**src/rtl/uio_byte_tx.sv**
```systemverilog
// -----------------------------------------------------------------------------
// uio_byte_tx
// Byte-stream transmitter over the bidirectional uio bus. Internal logic pushes
// bytes into a small FIFO. For each byte the block enables the pad drivers,
// holds the data for a setup time, and then runs a 4-phase req/ack handshake
// with an off-chip receiver. Between bytes the bus is released (uio_oe = 0).
//
// Ports
//   clk          system clock
//   rst_n        synchronous reset, active low
//   ena          tile enable; 0 = start no new transfer
//   in_data      byte to transmit
//   in_valid     in_data valid
//   in_ready     FIFO can accept (= !full)
//   tx_ack       receiver acknowledge (asynchronous, synchronised inside)
//   tx_req       data-valid request to receiver
//   uio_out      data driven on the uio pads
//   uio_oe       pad output enable, 8'hFF or 8'h00 only
//   timeout_err  sticky: a handshake timed out since reset
// -----------------------------------------------------------------------------
module uio_byte_tx #(
  parameter int DEPTH        = 4,    // FIFO entries, power of 2, 2..16
  parameter int SETUP_CYCLES = 1,    // data-to-req setup cycles, 1..15
  parameter int TIMEOUT      = 255   // max cycles per ack edge, 1..255
) (
  input  logic       clk,
  input  logic       rst_n,
  input  logic       ena,
  input  logic [7:0] in_data,
  input  logic       in_valid,
  output logic       in_ready,
  input  logic       tx_ack,
  output logic       tx_req,
  output logic [7:0] uio_out,
  output logic [7:0] uio_oe,
  output logic       timeout_err
);

  localparam int AW = $clog2(DEPTH);
  localparam int CW = AW + 1;
  localparam logic [7:0] TO_LAST = 8'(TIMEOUT - 1);

  typedef enum logic [1:0] {
    S_IDLE,
    S_SETUP,
    S_REQ,
    S_RELEASE
  } state_t;

  // ---------------------------------------------------------------------------
  // FIFO
  // ---------------------------------------------------------------------------
  logic [7:0]    r_mem [DEPTH];
  logic [AW-1:0] r_wr_ptr;
  logic [AW-1:0] r_rd_ptr;
  logic [CW-1:0] r_count;
  logic          w_full;
  logic          w_empty;
  logic          w_push;
  logic          w_pop;
  logic [7:0]    w_head;

  assign w_full   = (r_count == CW'(DEPTH));
  assign w_empty  = (r_count == '0);
  assign in_ready = !w_full;
  // A pop in the same cycle does not let a full FIFO accept.
  assign w_push   = in_valid && !w_full;
  assign w_head   = r_mem[r_rd_ptr];

  // NOTE: the storage array has no reset; validity is tracked solely by
  // r_count, so clearing the data would only cost reset fan-out.
  always_ff @(posedge clk) begin
    if (w_push) begin
      r_mem[r_wr_ptr] <= in_data;
    end
  end

  // NOTE: sequential state uses non-blocking assignments so every flop samples
  // the pre-edge value of every other flop, independent of block order.
  always_ff @(posedge clk) begin
    if (!rst_n) begin
      r_wr_ptr <= '0;
      r_rd_ptr <= '0;
      r_count  <= '0;
    end else begin
      if (w_push) begin
        r_wr_ptr <= r_wr_ptr + AW'(1);
      end
      if (w_pop) begin
        r_rd_ptr <= r_rd_ptr + AW'(1);
      end
      if (w_push && !w_pop) begin
        r_count <= r_count + CW'(1);
      end else if (w_pop && !w_push) begin
        r_count <= r_count - CW'(1);
      end
    end
  end

  // ---------------------------------------------------------------------------
  // tx_ack synchroniser
  // ---------------------------------------------------------------------------
  logic r_ack_m;
  logic r_ack_s;

  always_ff @(posedge clk) begin
    if (!rst_n) begin
      r_ack_m <= 1'b0;
      r_ack_s <= 1'b0;
    end else begin
      r_ack_m <= tx_ack;
      r_ack_s <= r_ack_m;
    end
  end

  // ---------------------------------------------------------------------------
  // Handshake FSM (all outputs registered)
  // ---------------------------------------------------------------------------
  state_t     r_state;
  state_t     w_state_nxt;
  logic [3:0] r_setup_cnt;
  logic [3:0] w_setup_cnt_nxt;
  logic [7:0] r_to_cnt;
  logic [7:0] w_to_cnt_nxt;
  logic       r_tx_req;
  logic       w_tx_req_nxt;
  logic       r_oe;
  logic       w_oe_nxt;
  logic [7:0] r_uio_out;
  logic [7:0] w_uio_out_nxt;
  logic       r_timeout_err;
  logic       w_timeout_err_nxt;

  // NOTE: every signal written here gets a default first, so no path through
  // the case statement can leave one unassigned and infer a latch.
  always_comb begin
    w_state_nxt       = r_state;
    w_setup_cnt_nxt   = r_setup_cnt;
    w_to_cnt_nxt      = r_to_cnt;
    w_tx_req_nxt      = r_tx_req;
    w_oe_nxt          = r_oe;
    w_uio_out_nxt     = r_uio_out;
    w_timeout_err_nxt = r_timeout_err;
    w_pop             = 1'b0;

    case (r_state)
      S_IDLE: begin
        // The single IDLE cycle after a release is the bus turnaround.
        if (!w_empty && ena) begin
          w_uio_out_nxt   = w_head;
          w_oe_nxt        = 1'b1;
          w_setup_cnt_nxt = 4'(SETUP_CYCLES);
          w_state_nxt     = S_SETUP;
        end
      end

      S_SETUP: begin
        // Raising req on the cycle the counter would hit zero gives exactly
        // SETUP_CYCLES cycles of driven data before tx_req is seen high.
        if (r_setup_cnt == 4'd1) begin
          w_setup_cnt_nxt = 4'd0;
          w_tx_req_nxt    = 1'b1;
          w_to_cnt_nxt    = 8'd0;
          w_state_nxt     = S_REQ;
        end else begin
          w_setup_cnt_nxt = r_setup_cnt - 4'd1;
        end
      end

      S_REQ: begin
        if (r_ack_s) begin
          w_tx_req_nxt = 1'b0;
          w_pop        = 1'b1;
          w_to_cnt_nxt = 8'd0;
          w_state_nxt  = S_RELEASE;
        end else if (r_to_cnt == TO_LAST) begin
          // Unacknowledged byte is dropped so the queue cannot wedge.
          w_tx_req_nxt      = 1'b0;
          w_oe_nxt          = 1'b0;
          w_timeout_err_nxt = 1'b1;
          w_pop             = 1'b1;
          w_state_nxt       = S_IDLE;
        end else begin
          w_to_cnt_nxt = r_to_cnt + 8'd1;
        end
      end

      S_RELEASE: begin
        if (!r_ack_s) begin
          w_oe_nxt    = 1'b0;
          w_state_nxt = S_IDLE;
        end else if (r_to_cnt == TO_LAST) begin
          w_tx_req_nxt      = 1'b0;
          w_oe_nxt          = 1'b0;
          w_timeout_err_nxt = 1'b1;
          w_state_nxt       = S_IDLE;
        end else begin
          w_to_cnt_nxt = r_to_cnt + 8'd1;
        end
      end

      default: begin
        w_tx_req_nxt = 1'b0;
        w_oe_nxt     = 1'b0;
        w_state_nxt  = S_IDLE;
      end
    endcase
  end

  always_ff @(posedge clk) begin
    if (!rst_n) begin
      r_state       <= S_IDLE;
      r_setup_cnt   <= 4'd0;
      r_to_cnt      <= 8'd0;
      r_tx_req      <= 1'b0;
      r_oe          <= 1'b0;
      r_uio_out     <= 8'h00;
      r_timeout_err <= 1'b0;
    end else begin
      r_state       <= w_state_nxt;
      r_setup_cnt   <= w_setup_cnt_nxt;
      r_to_cnt      <= w_to_cnt_nxt;
      r_tx_req      <= w_tx_req_nxt;
      r_oe          <= w_oe_nxt;
      r_uio_out     <= w_uio_out_nxt;
      r_timeout_err <= w_timeout_err_nxt;
    end
  end

  assign tx_req      = r_tx_req;
  assign uio_out     = r_uio_out;
  assign uio_oe      = {8{r_oe}};
  assign timeout_err = r_timeout_err;

endmodule

```
**config.mk**
```make
export PLATFORM = ihp-sg13g2
export DESIGN_NAME = uio_byte_tx
export DESIGN_NICKNAME = d
export VERILOG_FILES = /design/src/rtl/uio_byte_tx.sv
export SDC_FILE = /design/constraint.sdc
export NUM_CORES = 1
export LEC_CHECK = 0
export BUFFER_PORTS_ARGS = -buffer_cell sg13g2_buf_2
export CORE_AREA = 18 18 126 129
export DETAILED_ROUTE_END_ITERATION = 16
export DIE_AREA = 0 0 144 147
export HOLD_SLACK_MARGIN = 0.05
export PLACE_DENSITY = 0.78
export SETUP_SLACK_MARGIN = 0.3
export SYNTH_ARGS = -nofsm -noshare
export SYNTH_HDL_FRONTEND = slang
export SYNTH_SLANG_ARGS = --single-unit
```
**constraint.sdc**
```tcl
create_clock -name clk -period 1.1 [get_ports clk]
set_input_delay 0.165 -clock clk [delete_from_list [all_inputs] [get_ports clk]]
set_output_delay 0.165 -clock clk [all_outputs]
set_load 0.05 [all_outputs]
```
==> results of run 1 <==
[worst max-delay path: cells and delay by family (launching register included)]
family | cells | cell delay, ns
AOI/OAI and AO/OA | 2 | 0.21
buffers and inverters | 2 | 0.18
DFF | 1 | 0.19
and+or+nand+nor | 3 | 0.47
[layer usage]
| metal | up-vias | wire, um | track usage [%] | part of all wire [%] |
|---|---|---|---|---|
| Metal2 | 1263 | 7150 | 23.0 | 60 |
| Metal4 | 2 | 507 | 0.111 | 4.3 |
| Metal5 | - | 17 | 0 | 0.14 |
| Metal1 | 1462 | - | - | - |
| Metal3 | 89 | 4250 | 10.1 | 36 |
[logic make-up after synthesis]
| group | Yosys count |
|---|---|
| xor gates and xnor gates | 6 |
| and+or+nand+nor | 98 |
| other | 1 |
| muxes | 41 |
| buffers and inverters | 35 |
| AOI/OAI and AO/OA | 53 |
| DFF | 66 |
[sequential cells by signal, indices dropped and copies added (netlist names)]
register     count
r_mem           32
r_to_cnt         8
uio_out          8
r_setup_cnt      4
r_count          3
r_rd_ptr         2
r_state          2
r_wr_ptr         2
r_ack_m          1
r_ack_s          1
r_oe             1
timeout_err      1
tx_req           1
[through the flow]
stage	worst slack, ns	power [mW]	instances	hold WS (ns)
6_report	-0.0656	7.27	510	0.0888
5_1_grt	-0.142	7.54	510	0.0838
4_1_cts	-0.0337	7.21	496	0.0806
3_5_place_dp	-0.124	5.03	424	0.258
3_3_place_gp	-0.0820	4.97	424	0.256
2_1_floorplan	-0.118	4.76	365	0.249
[final cells by class]
class	instances	area, sq um	area share, %
flip-flops and latches	66	3270	36.8
multi-input cells	198	2630	29.6
repair buffers	136	1970	22.2
tie cells	66	479	5.39
clock buffers	17	392	4.41
clock inverters	14	76.2	0.858
inverters	13	70.8	0.797
[power by group]
group / switching, mW / internal [mW]
Sequential: 0.195 / 3.93
Combinational: 0.522 / 0.780
Clock: 0.717 / 1.13
Total: 1.43 / 5.84
[how the worst max path moves through the flow]
stage,startpoint,cells past startpoint,slack (ns),to
floorplan,r_count[0]$_SDFFE_PN0P_,7,-0.12,r_mem[3][0]$_DFFE_PP_
global placement,r_count[0]$_SDFFE_PN0P_,5,-0.08,r_mem[0][2]$_DFFE_PP_
detailed placement,r_count[0]$_SDFFE_PN0P_,5,-0.12,r_mem[0][2]$_DFFE_PP_
CTS,r_to_cnt[4]$_SDFFE_PN0P_,6,-0.03,r_count[1]$_SDFFE_PN0P_
global route,r_setup_cnt[3]$_SDFFE_PN0P_,7,-0.14,r_to_cnt[4]$_SDFFE_PN0P_
finish,r_setup_cnt[3]$_SDFFE_PN0P_,7,-0.07,r_to_cnt[4]$_SDFFE_PN0P_
[cell usage after synthesis, drive strengths merged (3+ instances only)]
master   n  area (sq um)
and2     7          63.5
inv     13          70.8
nand2   20           145
mux4     8           305
a22oi    5          54.2
nand3b   5          63.5
nor2    16           120
dfrbpq  66          3230
a21oi   21           196
nand2b  14           132
or2      5          50.8
or3      7          88.9
or4      3          43.5
a221oi   3          43.5
xnor2    5          72.6
mux2    33           613
buf     22           196
nor3     8          87.1
nor4     3          54.4
o21ai   22           200
nor2b    3          27.2
[what timing repair did]
| item | 4_1_cts | 5_1_grt |
|---|---|---|
| hold endpoints to repair | 21 | 0 |
| gates resized for setup | 105 | 27 |
| cloned | 0 | 0 |
| pin swaps | 25 | 15 |
| hold buffers | 10 | 0 |
| setup endpoints to repair | 83 | 83 |
| setup buffers | 31 | 14 |
==> run metrics, run 1 <==
Mapped Area roughly 6000 sq um; First-pass DRT Iterations 4; vias in the first global route approximately 2.8k; Ports 32; Worst setup SP type flop; reg-to-reg setup timing slack -0.07 ns; Core Area between 10000 and 15000 sq um; Hold EP r_to_cnt[0]$_SDFFE_PN0P_; clock slew at reported path FFs approximately 0.03 ns; CTS tree done; YS warnings 1; TritonCTS Buffers 17; TNS Setup -0.420 ns; IO buf count 31; initial antenna violation count 0; Final Setup Violations 12; chip height roughly 150 um; HPWL Detailed about 7.5 mm; critical path data arrival time about 1.4 ns; CP Capture Type flop; Rel. slew slack between 90% and 100%; cells along the critical path or2_1 > nor4_2 > o21ai_1 > buf_1 > buf_2 > or3_1 > a21oi_2; syn avg cell area between 15 and 20 sq um; pin count of the biggest net entering global routing 17; final wirelength between 10 and 15 mm; FP Rows 29; Initial Util 50.8%; Die X 144 um; failing checks max-fanout violations, negative setup slack; slowest CP cell dfrbpq_2; final worst setup slack -0.0656 ns; gpl congestion 0.520; clock root buffer buf_4; Post-DRT Antenna Nets 0; worst reg2reg startpoint r_setup_cnt[3]$_SDFFE_PN0P_; Leakage Power between 200 and 300 nW; mux contribution to synthesized area ~15%; Layout Nets between 500 and 600; post-synthesis simple-gate area fraction 16.0%; Crit Path Class reg2reg; most common cell after layout, fill and taps aside tiehi; vias after detailed routing roughly 2.8k; slowest stage delay, CP 0.19 ns; main combinational cell family by area after synthesis simple AND/OR/NAND/NOR gates; wire per inst 23.4 um; Worst Hold Path Cells 3; Netlist cell types 38; crit-path max FO 3; Max Clock Freq approximately 0.86 GHz; maximum vdd drop 6550 uV; Filler Cells Inserted between 400 and 500; Global Route Usage Sum approximately 8%; Crit Reg-Reg Endpoint r_to_cnt[4]$_SDFFE_PN0P_; flops & latches, synth 66; synth-to-layout area growth 48.3%; Die ar. ~21000 sq um; minimum clock period about 1.2 ns; RSZ-0062 raised after global routing yes; fin area slightly below 9000 sq um; Worst EP required approximately 1.3 ns; commonest cells after routing, fill and taps aside tiehi (66), buf_1 (57), dfrbpq_1 (47), buf_8 (46), buf_2 (29); Power Dens Cells 819 nW/um^2; Seq/Total Area, Yosys 54.0%; first-pass GRT wire length 18.4 mm; final setup skew slightly below 0.004 ns; Max-cap violations 0; Slew Viols, Final 0; DRC viols 0; Max clock buf depth 2; clock sinks 66; period utilization 106%; grt ovf 0; Synth Flop Type dfrbpq_1; final core utilization between 70% and 80%; Final Hold Fails 0; status finished, violations left; hold path startpoint rst_n; Worst-Margin Slew 0.242 ns; Detailed Route Iter0 Violations between 200 and 300; share of layout cells above drive strength 1 just over 30%; HP Class in2reg; drt via density 5.52; Mapped Cells 300; worst-skew pair later-pin latency around 0.33 ns; Antenna Cells 0; max-fanout violation count 1; xor/xnor cell area share of the yosys netlist under 10%; CTS H-tree depth 4; Worst Reg-to-Reg Cells 7; Post-DP Area 6980 sq um; post-synthesis compound-gate area fraction approximately 8.7%; Tapcell Cnt 0
(Power assumes the default switching activity.)
==> run 2, diff against run 1 <==
--- a/config.mk
+++ b/config.mk
@@ -6,11 +6,11 @@
 export NUM_CORES = 1
 export LEC_CHECK = 0
 export BUFFER_PORTS_ARGS = -buffer_cell sg13g2_buf_2
-export CORE_AREA = 18 18 126 129
+export CORE_AREA = 18 18 120 123
 export DETAILED_ROUTE_END_ITERATION = 16
-export DIE_AREA = 0 0 144 147
+export DIE_AREA = 0 0 138 141
 export HOLD_SLACK_MARGIN = 0.05
-export PLACE_DENSITY = 0.78
+export PLACE_DENSITY = 0.83
 export SETUP_SLACK_MARGIN = 0.3
 export SYNTH_ARGS = -nofsm -noshare
 export SYNTH_HDL_FRONTEND = slang
==> constraint.sdc (replaced) <==
create_clock -name clk -period 1.3 [get_ports clk]
set_input_delay 0.195 -clock clk [delete_from_list [all_inputs] [get_ports clk]]
set_output_delay 0.195 -clock clk [all_outputs]
set_load 0.05 [all_outputs]
==> run 2 against run 1 <==
  * The flow finishes with violations (max-fanout violations)
  * Die area fell by 8.1%
  * Sequential share of layout area rose by 3.6 points
  * Clock-buffer cell count increased by 1
  * Non-clock buffer count down 38
  * Core utilization up 2.2 points
  * Largest power group unchanged
==> run metrics, run 2 (synthesis results as in run 1) <==
Worst-Margin Slew 0.263 ns; max-fanout violation count 1; maximum vdd drop about 11000 uV; most common cell after layout, fill and taps aside tiehi; critical path data arrival time 1.38 ns; Top delay family on crit path simple AND/OR/NAND/NOR gates; HP Class in2reg; first-pass GRT wire length ~18 mm; Final Setup Violations 0; Die ar. a little under 20000 sq um; synth-to-layout area growth 34.5%; commonest cells after routing, fill and taps aside tiehi (66), dfrbpq_1 (53), buf_1 (38), buf_8 (37), buf_2 (33); failing checks max-fanout violations; Worst Reg-to-Reg Cells 7; FP Rows 27; wire per inst about 26 um; drt via density approximately 5.9; Rel. slew slack 89.5%; Crit. path cell count 7; Worst Setup EP r_count[2]$_SDFFE_PN0P_; initial antenna violation count 0; total internal power approximately 4.8 mW; Net Sw Frac about a fifth; final worst setup slack 0.114 ns; fin area 8060 sq um; final wirelength approximately 12 mm; vias after detailed routing about 2.8k; slowest stage delay, CP 0.20 ns; CP Capture Type flop; Crit Path Class reg2reg; share of layout cells above drive strength 1 27.1%; pin count of the biggest net entering global routing 17; final setup skew between 0.006 and 0.007 ns; Crit Reg-Reg Endpoint r_count[2]$_SDFFE_PN0P_; worst-skew pair later-pin latency 0.33 ns; Max clock buf depth 2; Post-DRT Antenna Nets 0; worst reg2reg startpoint r_to_cnt[2]$_SDFFE_PN0P_; Antenna Cells 0; vias in the first global route 2661; Tot Pwr approximately 6.0 mW; Core Area 10400 sq um; crit path launch r_to_cnt[2]$_SDFFE_PN0P_; Post-DP Area approximately 6800 sq um; Final Hold Fails 0; Layout Nets 473; period utilization 91.2%; slowest CP cell and4_2; Max-cap violations 0; grt ovf 0; Max Clock Freq around 0.84 GHz; gpl congestion around 0.47; status finished, violations left; CTS H-tree depth 4; proportion of power drawn by combinational gates between 10% and 20%; Ports 32; final core utilization approximately 78%; First-pass DRT Iterations 4; Global Route Usage Sum roughly 8.2%; Detailed Route Iter0 Violations between 200 and 250; Slew Viols, Final 0; minimum clock period roughly 1.2 ns; Die X 138 um; worst path buffer plus inverter count 2; number of flip-flops in the largest register 32; IO buf count 31; clock slew at reported path FFs roughly 0.030 ns; Worst EP required roughly 1.5 ns; clock root buffer buf_4; Leakage Power about 220 nW; Tapcell Cnt 0; reg-to-reg setup timing slack between 0.1 and 0.15 ns; pre-CTS setup slack between 0.09 and 0.1 ns; register name with the most flops r_mem; NetSw ~1.2 mW; TritonCTS Buffers 17; chip height 141 um; Filler Cells Inserted between 300 and 400; RSZ-0062 raised after global routing yes; Initial Util 57.7%; TNS Setup 0 ns; Clock Power Share 26.6%; Seq pwr share about 60%; HPWL Detailed between 7 and 8 mm; cells along the critical path and4_2 > nand4_1 > buf_2 > buf_8 > a221oi_1 > a22oi_1 > o21ai_1; DRC viols 0; Worst setup SP type flop; crit-path max FO 4; clock sinks 66; Power Dens Cells between 700 and 800 nW/um^2; CTS tree done
run 2: changes by cell type in the layout (fill, tap and decap cells not counted), sizes merged:
cell	before	now
buf	143	113
dlygate4sd3	10	3
run 2: worst min-delay path by stage:
stage / cells after the start / to / slack (ns) / startpoint
3_3_place_gp: 1 / r_ack_s$_SDFF_PN0_ / 0.25 / r_ack_m$_SDFF_PN0_
5_1_grt: 2 / r_mem[2][0]$_DFFE_PP_ / 0.06 / in_data[0]
4_1_cts: 2 / r_mem[1][5]$_DFFE_PP_ / 0.06 / in_data[5]
3_5_place_dp: 1 / r_ack_s$_SDFF_PN0_ / 0.25 / r_ack_m$_SDFF_PN0_
2_1_floorplan: 1 / r_ack_s$_SDFF_PN0_ / 0.25 / r_ack_m$_SDFF_PN0_
6_report: 2 / r_mem[2][0]$_DFFE_PP_ / 0.08 / in_data[0]
run 2: what timing repair did:
| action | in CTS | in global routing |
|---|---|---|
| setup buffers | 26 | 12 |
| gates resized for setup | 49 | 36 |
| setup endpoints to repair | 68 | 69 |
| pin swaps | 20 | 24 |
| endpoints found under the hold margin | 2 | 1 |
| cloned | 0 | 0 |
| hold buffers | 2 | 1 |
run 2: power by group through the flow:
stage	Clock (mW)	Combinational, mW	Sequential [mW]
floorplan	0	0.543	3.48
global placement	0	0.694	3.48
detailed placement	0	0.720	3.51
CTS	1.59	0.823	3.48
global route	1.70	0.949	3.52
finish	1.59	0.885	3.49
run 2: layer usage:
layer | track usage [%] | routed length [um] | share of wire (%) | vias up
Metal5 | 0 | 4 | 0.033 | -
Metal2 | 22.8 | 6690 | 55 | 1280
Metal4 | 0.318 | 787 | 6.5 | 2
Metal1 | - | - | - | 1385
Metal3 | 11.4 | 4660 | 38 | 139
run 2: cell type report:
cell class,instances,area (sq um),area share (%)
clock inverters,14,76.2,0.946
repair buffers,98,1200,14.9
flip-flops and latches,66,3260,40.4
multi-input cells,198,2570,31.9
clock buffers,18,399,4.95
tie cells,66,479,5.94
inverters,13,72.6,0.901
run 2: worst reg2reg max path, delay by kind of cell (launching register included):
kind                   cells  stage delay, ns
and+or+nand+nor            2            0.32
AOI/OAI and AO/OA          3            0.31
buffers and inverters      2            0.22
DFF                        1            0.19
run 2: metrics by stage:
step                instances  hold WS (ns)
floorplan                 365         0.249
global placement          400         0.250
finish                    473        0.0823
CTS                       460        0.0633
global route              473        0.0586
detailed placement        400         0.253
==> run 3, diff against run 2 <==
==> config.mk (replaced) <==
export PLATFORM = ihp-sg13g2
export DESIGN_NAME = uio_byte_tx
export DESIGN_NICKNAME = d
export VERILOG_FILES = /design/src/rtl/uio_byte_tx.sv
export SDC_FILE = /design/constraint.sdc
export NUM_CORES = 1
export LEC_CHECK = 0
export ABC_AREA = 1
export CORE_AREA = 18 18 117 120
export DETAILED_ROUTE_END_ITERATION = 16
export DIE_AREA = 0 0 135 138
export DONT_BUFFER_PORTS = 1
export HOLD_SLACK_MARGIN = 0.05
export PLACE_DENSITY = 0.81
export SETUP_SLACK_MARGIN = 0.3
export SYNTH_ARGS = -nofsm -noshare
export SYNTH_HDL_FRONTEND = slang
export SYNTH_SLANG_ARGS = --single-unit
==> run 3 against run 2 <==
  * Final area down 1.5%
  * Synthesized cell count up 26%
  * Non-clock buffer count up 5
  * Highest routed layer unchanged
  * Worst setup slack better by 0.032 ns
  * The run still ends with max-fanout violations unresolved
==> run metrics, run 3 <==
status finished, violations left; failing checks max-fanout violations; grt Metal2 use around 22%; final wirelength between 10 and 15 mm; Crit Path Class reg2reg; Worst Hold Path Cells 4; synth-to-layout area growth 36.5%; Initial Util around three fifths; Worst-Margin Slew 0.246 ns; slowest CP cell dfrbpq_2; flops & latches, synth between 60 and 70; First-pass DRT Iterations 4; HPWL Detailed roughly 6.6 mm; FP Rows 26; Final Hold Fails 0; Rel. slew slack about nine tenths; DRC viols 0; Max clock buf depth 2; maximum vdd drop 14200 uV; Post-DRT Antenna Nets 0; pin count of the biggest net entering global routing 17; period utilization 88.8%; Final Setup Violations 0; RSZ-0062 raised after global routing yes; HP Class in2reg; Synth Flop Type dfrbpq_1; Mapped Area ~5800 sq um; YS warnings 1; clock sinks 66; minimum clock period 1.15 ns; Leakage Power 177 nW; Metal3 Usage GRT between 10 and 15%; Worst Reg-to-Reg Cells 12; number of flip-flops in the largest register 32; TritonCTS Buffers 17; grt ovf 0; Top Usage Layer GRT Metal2; Global Route Usage Sum under 10%; share of layout cells above drive strength 1 roughly a fifth; Netlist cell types 26; Slew Viols, Final 0; CP Capture Type flop; most common cell after layout, fill and taps aside o21ai_1; syn avg cell area 15.4 sq um; worst path buffer plus inverter count 9; Crit. path cell count 12; Core Area a little under 10000 sq um; Top delay family on crit path buffers and inverters; Worst setup SP type flop; initial antenna violation count 0; final worst setup slack roughly 0.15 ns; pre-CTS setup slack about 0.16 ns; cells along the critical path nor2_2 > buf_1 > buf_1 > buf_1 > buf_1 > buf_1 > buf_1 > buf_2 > buf_1 > buf_2 > nand2_2 > a21oi_2; worst-skew pair later-pin latency approximately 0.33 ns; Synth top area share roughly 56%; clock root buffer buf_4; drt via density 5.48; Layout Nets 556; Mapped Cells around 380; IO buf count 0; CTS tree done; commonest cells after routing, fill and taps aside o21ai_1 (71), tiehi (66), buf_1 (57), dfrbpq_1 (54), inv_1 (51); slowest stage delay, CP between 0.15 and 0.2 ns; wire per inst a little over 20 um; Die ar. 18600 sq um; area leader, netlist dfrbpq_1; Ports 32; Synth top cells by count o21ai_1 (71), dfrbpq_1 (66), nand2_1 (60), inv_1 (42), a21oi_1 (31); Max-cap violations 0; Filler Cells Inserted between 300 and 400; Detailed Route Iter0 Violations a little under 300; footprint of the multi-input gates roughly 2300 sq um; Max Clock Freq 0.867 GHz; chip height 138 um; TNS Setup 0 ns; Tot Pwr 6.37 mW; max-fanout violation count 1; vias after detailed routing between 3k and 4k; Area contributors post-synth dfrbpq_1 (56%), o21ai_1 (11%), nand2_1 (7.5%), a21oi_1 (4.8%), inv_1 (3.9%); register name with the most flops r_mem; Critical Path Most Common Cell buf_1; gpl congestion between 0.4 and 0.5; Metal4 usage 0.0978%; crit-path max FO 2; critical path data arrival time about 1.4 ns; Power Dens Cells 803 nW/um^2; Seq/Total Area, Yosys between 50% and 60%; first-pass GRT wire length roughly 17 mm; count leader, synth o21ai_1; final setup skew roughly 0.0039 ns; CTS H-tree depth 4; Worst EP required roughly 1.5 ns; Tapcell Cnt 0; Antenna Cells 0; register area between 3000 and 4000 sq um; vias in the first global route about 2.8k; clock slew at reported path FFs around 0.030 ns; Die X between 100 and 150 um
## run 3: cell types whose count changed after synthesis, moves of 11 or more
cell and delta:
o21ai_1 +49, nand2_1 +40, inv_1 +29, mux2_1 -25, nor2_1 +14, a21oi_1 +11
## run 3: cell type report
cell class	count	area share, %
tie	66	6.03
clock buffer	17	4.94
inverter	45	3.50
sequential	66	41.0
multi-input combinational	244	28.4
timing repair buffer	103	15.1
clock inverter	14	0.960
## run 3: timing repair
item                       4_1_cts  5_1_grt
hold buffers                    14        0
hold endpoints to repair        45        0
pin swaps                       20       30
setup buffers                   44       22
resized for setup               36       58
setup endpoints to repair       57       68
## run 3: report_power, final
group	switching, mW	total, mW	internal [mW]
logic	0.733	1.31	0.578
registers	0.238	3.51	3.27
clock network	0.590	1.55	0.958
## run 3: layer usage
| metal | vias up | wire, um | share of wire (%) |
|---|---|---|---|
| Metal1 | 1554 | - | - |
| Metal2 | 1341 | 6420 | 56 |
| Metal3 | 142 | 4060 | 35 |
| Metal4 | 4 | 965 | 8.4 |
| Metal5 | - | 50 | 0.43 |
## run 3: stage by stage
step                      cell area (sq um)  hold WS [ns]  util, %  std cells
after floorplan                        6330         0.241        -        443
after global placement                 6280         0.242     64.9        442
after detailed placement               6280         0.247     64.9        442
after CTS                              7440        0.0824     76.9        531
after global routing                   7940        0.0895     82.1        555
final                                  7940         0.120     82.1        555
## run 3: kinds of logic (layout without fill, tap and decap cells)
kind of cell,count (synthesis),count (layout),synth area share (%)
compound gates,106,106,16.7
buf+inv,67,179,7.96
flops,66,66,55.6
simple gates,137,137,19.3
other cells,1,66,0.125
xor+xnor,1,1,0.250
## run 3: path summary, 6_finish.rpt
kind | from | to | slack (ns)
worst max register to register | r_setup_cnt[3]$_SDFFE_PN0P_ | r_setup_cnt[3]$_SDFFE_PN0P_ | 0.15
worst min register to register | r_mem[0][0]$_DFFE_PP_ | r_mem[0][0]$_DFFE_PP_ | 0.29
worst max-delay path | r_setup_cnt[3]$_SDFFE_PN0P_ | r_setup_cnt[3]$_SDFFE_PN0P_ | 0.15
worst min-delay path | rst_n | r_to_cnt[3]$_SDFFE_PN0P_ | 0.12
## run 3: tightest hold or removal path: stages
cell     delay (ns)
inv_1          0.06
a21oi_2        0.07
inv_4          0.05
nor3_2         0.04
